$ cat config.mk
export PLATFORM = ihp-sg13g2
export DESIGN_NAME = seq_arith_popcount
export DESIGN_NICKNAME = d
export VERILOG_FILES = /design/src/rtl/seq_arith_popcount.sv
export SDC_FILE = /design/constraint.sdc
export NUM_CORES = 1
export LEC_CHECK = 0
export BUFFER_PORTS_ARGS = -buffer_cell sg13g2_buf_2
export CAP_MARGIN = 40
export CELL_PAD_IN_SITES_DETAIL_PLACEMENT = 0
export CELL_PAD_IN_SITES_GLOBAL_PLACEMENT = 1
export CORE_MARGIN = 17
export CORE_UTILIZATION = 44
export CTS_CLUSTER_DIAMETER = 100
export DETAILED_ROUTE_END_ITERATION = 16
export GPL_TIMING_DRIVEN = 0
export PLACE_DENSITY_LB_ADDON = 0.1
export SYNTH_ARGS = -nofsm -noshare
export SYNTH_HDL_FRONTEND = slang
export SYNTH_SLANG_ARGS = --single-unit
export TNS_END_PERCENT = 30
$ cat constraint.sdc
create_clock -name clk -period 1.8 [get_ports clk]
set_input_delay 0.36 -clock clk [delete_from_list [all_inputs] [get_ports clk]]
set_output_delay 0.36 -clock clk [all_outputs]
set_load 0.01 [all_outputs]
$ cat src/rtl/seq_arith_popcount.sv
`default_nettype none
// ============================================================================
// Module   : seq_arith_popcount
// Purpose  : Multi-cycle population count over one NBITS-wide word per
//            val/rdy transaction. The word is consumed CHUNK bits per cycle,
//            least-significant chunk first, so only a CHUNK-wide bit counter
//            and an OBITS-wide accumulator are needed regardless of NBITS.
//            in_mode selects counting ones (0) or zeros (1).
//
// Ports    : clk      - clock
//            reset    - asynchronous, active-high reset
//            in_val   - input word valid
//            in_rdy   - block can accept a word (IDLE only)
//            in_      - word to count (sampled on the input handshake)
//            in_mode  - 0 = count ones, 1 = count zeros (sampled likewise)
//            out_val  - result valid (DONE only)
//            out_rdy  - consumer accepts result
//            out      - count result; zero whenever out_val is low
//
// Latency  : accept edge E0, chunks counted at edges E1..E_NCHUNKS, out_val
//            high right after E_NCHUNKS. No overlap between transactions.
//
// Revision : 1.0 - initial release
// ============================================================================
module seq_arith_popcount #(
    parameter int NBITS = 32,
    parameter int CHUNK = 8,
    parameter int OBITS = $clog2(NBITS + 1)
) (
    input  logic             clk,
    input  logic             reset,
    input  logic             in_val,
    output logic             in_rdy,
    input  logic [NBITS-1:0] in_,
    input  logic             in_mode,
    output logic             out_val,
    input  logic             out_rdy,
    output logic [OBITS-1:0] out
);

    // ------------------------------------------------------------------------
    // Derived constants
    // ------------------------------------------------------------------------
    localparam int c_nchunks = NBITS / CHUNK;
    // Width of a single chunk's bit count (0..CHUNK inclusive).
    localparam int c_cbits   = $clog2(CHUNK + 1);
    // Chunk index width; a single-chunk word still needs a 1-bit index.
    localparam int c_ibits   = (c_nchunks > 1) ? $clog2(c_nchunks) : 1;
    localparam logic [c_ibits-1:0] c_last_idx = c_ibits'(c_nchunks - 1);

    // ------------------------------------------------------------------------
    // State encoding
    // ------------------------------------------------------------------------
    typedef enum logic [1:0] {
        S_IDLE = 2'd0,
        S_BUSY = 2'd1,
        S_DONE = 2'd2
    } state_t;

    state_t r_state;
    state_t w_state_nxt;

    // ------------------------------------------------------------------------
    // Datapath registers
    // ------------------------------------------------------------------------
    // r_word is shifted right by CHUNK after each counted chunk, so the chunk
    // currently being counted always sits in the low CHUNK bits. This keeps
    // the selection logic to a fixed slice instead of an NCHUNKS-way mux.
    logic [NBITS-1:0]   r_word;
    logic               r_mode;
    logic [c_ibits-1:0] r_idx;
    logic [OBITS-1:0]   r_acc;

    logic [CHUNK-1:0]   w_chunk;
    logic [c_cbits-1:0] w_chunk_cnt;
    logic               w_accept;
    logic               w_count;

    // ------------------------------------------------------------------------
    // Chunk counter
    // ------------------------------------------------------------------------
    // Counting zeros is counting ones of the inverted chunk.
    assign w_chunk = r_word[CHUNK-1:0] ^ {CHUNK{r_mode}};

    always_comb begin
        w_chunk_cnt = '0;
        for (int i = 0; i < CHUNK; i++) begin
            w_chunk_cnt = w_chunk_cnt + c_cbits'(w_chunk[i]);
        end
    end

    // ------------------------------------------------------------------------
    // State register
    // ------------------------------------------------------------------------
    always_ff @(posedge clk or posedge reset) begin
        if (reset) begin
            r_state <= S_IDLE;
        end else begin
            r_state <= w_state_nxt;
        end
    end

    // ------------------------------------------------------------------------
    // Next-state and output decode
    // ------------------------------------------------------------------------
    always_comb begin
        w_state_nxt = r_state;
        in_rdy      = 1'b0;
        out_val     = 1'b0;
        out         = '0;
        w_accept    = 1'b0;
        w_count     = 1'b0;

        case (r_state)
            S_IDLE: begin
                in_rdy   = 1'b1;
                w_accept = in_val;
                if (in_val) begin
                    w_state_nxt = S_BUSY;
                end
            end

            S_BUSY: begin
                w_count = 1'b1;
                // The edge that counts the last chunk also leaves BUSY, so
                // the accumulator is complete on the first DONE cycle.
                if (r_idx == c_last_idx) begin
                    w_state_nxt = S_DONE;
                end
            end

            S_DONE: begin
                out_val = 1'b1;
                out     = r_acc;
                if (out_rdy) begin
                    w_state_nxt = S_IDLE;
                end
            end

            default: begin
                w_state_nxt = S_IDLE;
            end
        endcase
    end

    // ------------------------------------------------------------------------
    // Datapath
    // ------------------------------------------------------------------------
    always_ff @(posedge clk or posedge reset) begin
        if (reset) begin
            r_word <= '0;
            r_mode <= 1'b0;
            r_idx  <= '0;
            r_acc  <= '0;
        end else if (w_accept) begin
            r_word <= in_;
            r_mode <= in_mode;
            r_idx  <= '0;
            r_acc  <= '0;
        end else if (w_count) begin
            // Accumulator is OBITS wide and the total never exceeds NBITS,
            // so the zero-extended add cannot overflow.
            r_acc  <= r_acc + OBITS'(w_chunk_cnt);
            r_word <= r_word >> CHUNK;
            r_idx  <= r_idx + c_ibits'(1);
        end
    end

endmodule
`default_nettype wire
==> impl_results.md, run 1 <==
- Post-synth top flop: dfrbpq_1
- Data arrival time of the worst path: 1.86 ns
- Top cells by count, synth: 53 x nand2_1, 43 x dfrbpq_1, 25 x a22oi_1
- H-tree depth: 3
- Outcome: complete, no violations
- Crit path from: r_word[2]
- Initial Util: 46.7%
- Worst-path fanout max: 6
- RSZ-0062 raised after global routing: true
- Worst min path class: in -> reg
- Tap cells: 0
- Worst hold start: out_rdy
- Die area: 17800 µm²
- Clk pin slew, worst setup/hold paths: 0.05 ns
- DR pass1 iterations: 4
- Worst setup margin: 0.0546 ns
- Layout area overhead: 19.8%
- Global-route usage over all layers: 7.24%
- WL Metal3: 3.76 mm
- Final #Nets: 409
- Vias per inst: 5.93
- Gp weighted congestion: 0.481
- Worst setup SP type: flop
- FF-to-FF path depth: 12
- Clock sinks: 43
- Final hold violations: 0
- Dpl ws: -0.233 ns
- Seq/Total Area, Yosys: 48.3%
- Routed Antenna Nets: 0
- DR WL/cell: 24.4 µm
- Fillers: 556
- Count of pins over their slew limit: 0
- WL final: 9.14 mm
- Minimum clock period: 1.75 ns
- Grt ovf: 0
- WS Path Type: reg -> reg
- Hold Slack: 0.273 ns
- Reg-to-reg slack, setup: 0.05 ns
- Max-fanout violation count: 0
- First-pass GRT wire length: 14.3 mm
- HPWL Detailed: 7.13 mm
- Port bufs: 44
- Synthesized area: 4360 µm²
- Worst flop-to-flop path startpoint: r_word[2]
- Flops & latches, synth: 43
- DR WL Metal4: 227 µm
- Fmax: 573 MHz
- Remaining DRCs: 0
- Warnings from Yosys: 1
- CTS tree: done
- IO Count: 45
- CTS root buf: buf_4
- Yosys top cell area share: 48.3%
- Worst Skew: 0.00609 ns
- Clock Latency Late Sink: 0.22 ns
- Layout cell share with drive strength beyond 1: 17.9%
- Routed vias: 2224
- Chip width: 134 µm
- DR top layer: Metal4
- Final Non-Filler Cells: 375
- Setup-failing EPs final: 0
- Setup TNS: 0 ns
- WHS Path Cells: 2
- Tcrit/Tclk final: 97.0%
- # diodes: 0
- Metal2 Routed Length: 5.16 mm
- CP Capture Type: flop
- Yosys cell types: 26
- CTS buffer count: 9
- WHS Endpoint: r_state[1]
- Worst Tran Pin Value: 0.315 ns
- Worst slew margin: 87.4%
- Count leader, synth: nand2_1
- Largest net degree at the start of global routing: 9
- Core footprint: 9340 µm²
- Main area contributors after synthesis: dfrbpq_1 48%, nand2_1 8.8%, a22oi_1 6.2%, o21ai_1 4.8%, xnor2_1 3.7%
- Antenna violations before repair: 0
- Die Y: 134 µm
- Site row count: 25
- Worst R2R End: r_acc[4]
- Post-synthesis cell count: 283
- Post-Syn Nets: 320
- Number of global-route vias before repair: 2254
- Avg Synthesized Cell Area: 15.4 µm²
- # placed instances: 349
- Leading area contributor after synthesis: dfrbpq_1
- # Max-Cap Violations: 0
- Req. time, crit path: 1.91 ns
- CTS Buffer Depth: 2
- 1st-iter DRT viols: 141
==> registers in the layout, summed over array words and instances (netlist names) <==
name,count
r_mode,1
r_word,32
r_idx,2
r_acc,6
r_state,2
==> worst max-delay path by stage <==
stage                    end  cells past startpoint  slack [ns]
finish              r_acc[4]                     12        0.05
detailed placement  r_acc[3]                     11       -0.23
floorplan           r_acc[3]                     10        0.19
global route        r_acc[3]                     10       -0.07
global placement    r_acc[3]                     10        0.01
CTS                 r_acc[4]                     11       0.006
==> metrics by stage <==
step	utilization (%)	instance area (µm²)
2_1_floorplan	-	4360
3_3_place_gp	51.0	4760
3_5_place_dp	52.7	4920
4_1_cts	55.3	5170
5_1_grt	55.9	5230
6_report	55.9	5230
==> routing by layer <==
metal | up-vias | track usage, %
Metal3 | 43 | 10.6
Metal4 | 0 | 0
Metal1 | 1196 | -
Metal5 | - | 0
Metal2 | 985 | 19.4
==> kinds of logic after synthesis <==
group           Yosys count  synth area share [%]
simple gates            117                  21.8
xor+xnor                 13                  4.33
compound gates           76                  18.7
buf+inv                  31                  5.70
mux                       3                  1.25
flops                    43                  48.3
==> timing repair <==
| action | in CTS | in global routing |
|---|---|---|
| hold buffers | 0 | 0 |
| setup endpoints to repair | 4 | 4 |
| gates resized for setup | 8 | 7 |
| setup buffers | 7 | 7 |
| pin swaps | 9 | 13 |
==> critical path, stage by stage, from the launching register on <==
cell and delay [ns]:
dfrbpq_2 0.21, buf_16 0.08, buf_1 0.07, buf_1 0.07, and2_1 0.09, and2_1 0.09, a221oi_1 0.15, xnor2_1 0.15
xnor2_1 0.18, a21oi_2 0.09, o21ai_1 0.16, mux2_1 0.20, a21o_1 0.10
==> layout make-up <==
cell class	count	area [µm²]	share of cell area, %
clock buffers	9	131	2.50
multi-input cells	209	2020	38.6
plain buffers	12	109	2.08
clock inverters	5	27.2	0.521
inverters	17	94.3	1.80
repair buffers	80	740	14.2
flip-flops and latches	43	2110	40.4
==> layout by cell type (no fill, tap or decap), types with 4 or more instances in the layout <==
cell type	netlist	final
buf_4	3	12
a221oi_1	6	6
dfrbpq_1	43	41
and2_1	9	8
buf_1	9	41
nand3_1	14	14
a21o_1	10	10
inv_1	17	21
buf_2	0	46
o21ai_1	23	23
nor3_1	4	4
nor2_1	21	21
nor2b_1	4	4
a21oi_1	10	9
nand2_1	53	53
a22oi_1	25	25
xnor2_1	11	11
Power of run 1 is not shown: default switching activity piles up to over one toggle a cycle in this logic, so the estimate is an artifact.
==> run 2: changes to the inputs <==
--- a/config.mk
+++ b/config.mk
@@ -10,9 +10,10 @@
 export CELL_PAD_IN_SITES_DETAIL_PLACEMENT = 0
 export CELL_PAD_IN_SITES_GLOBAL_PLACEMENT = 1
 export CORE_MARGIN = 17
-export CORE_UTILIZATION = 44
+export CORE_UTILIZATION = 40
 export CTS_CLUSTER_DIAMETER = 100
 export DETAILED_ROUTE_END_ITERATION = 16
+export GPL_ROUTABILITY_DRIVEN = 0
 export GPL_TIMING_DRIVEN = 0
 export PLACE_DENSITY_LB_ADDON = 0.1
 export SYNTH_ARGS = -nofsm -noshare
==> constraint.sdc (replaced) <==
create_clock -name clk -period 1.5 [get_ports clk]
set_input_delay 0.3 -clock clk [delete_from_list [all_inputs] [get_ports clk]]
set_output_delay 0.3 -clock clk [all_outputs]
set_load 0.01 [all_outputs]
==> impl_results.md, run 2 (synthesis results as in run 1) <==
- Grt ovf: 0
- Clk pin slew, worst setup/hold paths: 0.04 ns
- DR WL Metal4: 265 µm
- Core footprint: 10600 µm²
- Crit-path slowest cell: dfrbpq_2
- HPWL Detailed: 7.25 mm
- DR WL/cell: 24.7 µm
- Max reg flops: 32
- Minimum clock period: 1.66 ns
- CP Capture Type: flop
- CTS buffer count: 9
- Routed Antenna Nets: 0
- Routed vias: 2292
- Dpl ws: -0.311 ns
- Layout area overhead: 21.8%
- Remaining DRCs: 0
- Site row count: 27
- Max-fanout violation count: 0
- WL Metal3: 4.17 mm
- Crit path buffers/inverters: 0
- Outcome: complete, but fails checks
- H-tree depth: 3
- Die area: 19200 µm²
- Commonest non-fill, non-tap cells in the layout: 57 x buf_2, 53 x nand2_1, 48 x buf_1, 39 x dfrbpq_1, 25 x a22oi_1
- Die Y: 138 µm
- Metal2 Routed Length: 5.25 mm
- Final #Nets: 426
- CTS Buffer Depth: 2
- Setup-failing EPs final: 6
- Crit path top cell by count: xnor2_1
- Req. time, crit path: 1.62 ns
- Clock sinks: 43
- WL final: 9.68 mm
- 1st-iter DRT viols: 135
- IO Count: 45
- Vias per inst: 5.85
- DR pass1 iterations: 4
- Tap cells: 0
- Largest net degree at the start of global routing: 9
- Reg-to-reg slack, setup: -0.16 ns
- Count of pins over their slew limit: 0
- Global-route usage over all layers: 7.12%
- Critical path, cell by cell: xor2_1 > xnor2_1 > xnor2_1 > a21o_2 > nand3_1 > a221oi_1 > or3_1 > mux2_1 > a21o_1
- # diodes: 0
- Largest registers: r_word x32, r_acc x6
- Port bufs: 44
- # Max-Cap Violations: 0
- Worst Tran Pin Value: 0.268 ns
- DR top layer: Metal4
- Clock Latency Late Sink: 0.23 ns
- First-pass GRT wire length: 15.1 mm
- Post-route cell area: 5320 µm²
- CTS root buf: buf_4
- CTS tree: done
- Worst slew margin: 89.3%
- Commonest non-fill, non-tap cell in the layout: buf_2
- Layout cell share with drive strength beyond 1: 20.4%
- Placed cell area: 4930 µm²
- Top reg by flops: r_word
- Initial Util: 41.0%
- FF+latch area: 2110 µm²
- RSZ-0062 raised after global routing: true
- Data arrival time of the worst path: 1.78 ns
- WS Path Type: reg -> reg
- Worst min path class: in -> reg
- Fmax: 601 MHz
- Largest delay share family, worst path: XOR/XNOR gates
- Violated checks: negative setup slack
- Final hold violations: 0
- Worst-path fanout max: 3
- Worst setup margin: -0.164 ns
- Tcrit/Tclk final: 111%
- Hold_buf cts: 0
- Fillers: 669
- Worst stage delay on the critical path: 0.21 ns
- Number of global-route vias before repair: 2357
- Worst setup SP type: flop
- Chip width: 138 µm
- Antenna violations before repair: 0
- Multi-input gate area: 2020 µm²
- Worst Skew: 0.00481 ns
run 2: cell count changes in the layout (fill, tap and decap cells not counted), moves of 2 or more:
cell,previous run,this run
buf_1,41,48
buf_16,2,0
buf_2,46,57
dfrbpq_1,41,39
dfrbpq_2,2,4
run 2: worst reg2reg max path, stage by stage (launching register included):
cell      delay, ns
dfrbpq_2       0.21
xor2_1         0.14
xnor2_1        0.18
xnor2_1        0.16
a21o_2         0.16
nand3_1        0.14
a221oi_1       0.17
or3_1          0.14
mux2_1         0.16
a21o_1         0.10
run 2: through the flow:
stage	TNS, ns	util, %	cells	hold WS [ns]
5_1_grt	-1.38	50.0	392	0.183
3_5_place_dp	-1.13	46.4	350	0.280
6_report	-0.734	50.0	392	0.209
3_3_place_gp	-7.14	44.8	327	0.277
4_1_cts	-0.736	49.4	389	0.195
2_1_floorplan	-0.0980	-	283	0.267
run 2: repair_timing:
item,4_1_cts,5_1_grt
pin swaps,15,12
hold endpoints to repair,0,0
setup endpoints to repair,5,15
gates resized for setup,7,16
setup buffers,27,4
run 2: final cells by class:
| cell class | instances | area share (%) |
|---|---|---|
| clock inverter | 5 | 0.512 |
| multi-input combinational | 209 | 38.1 |
| inverter | 17 | 1.84 |
| clock buffer | 9 | 2.46 |
| sequential | 43 | 39.8 |
| buffer | 12 | 2.05 |
| timing repair buffer | 97 | 15.3 |
run 2: layer usage:
metal   global-route usage [%]  up-vias
Metal1                       -     1225
Metal2                    18.9     1024
Metal5                       0        -
Metal4                       0        0
Metal3                    10.6       43
run 2: worst paths after layout:
path,endpoint,startpoint,cells after the start
max,r_acc[3],r_word[2],9
min,r_state[1],out_rdy,2
max reg2reg,r_acc[3],r_word[2],9
min reg2reg,r_word[12],r_word[12],2
max in group asynchronous,r_word[23],reset,4
min in group asynchronous,r_acc[2],reset,3
Power of run 2 is left out for the same reason.
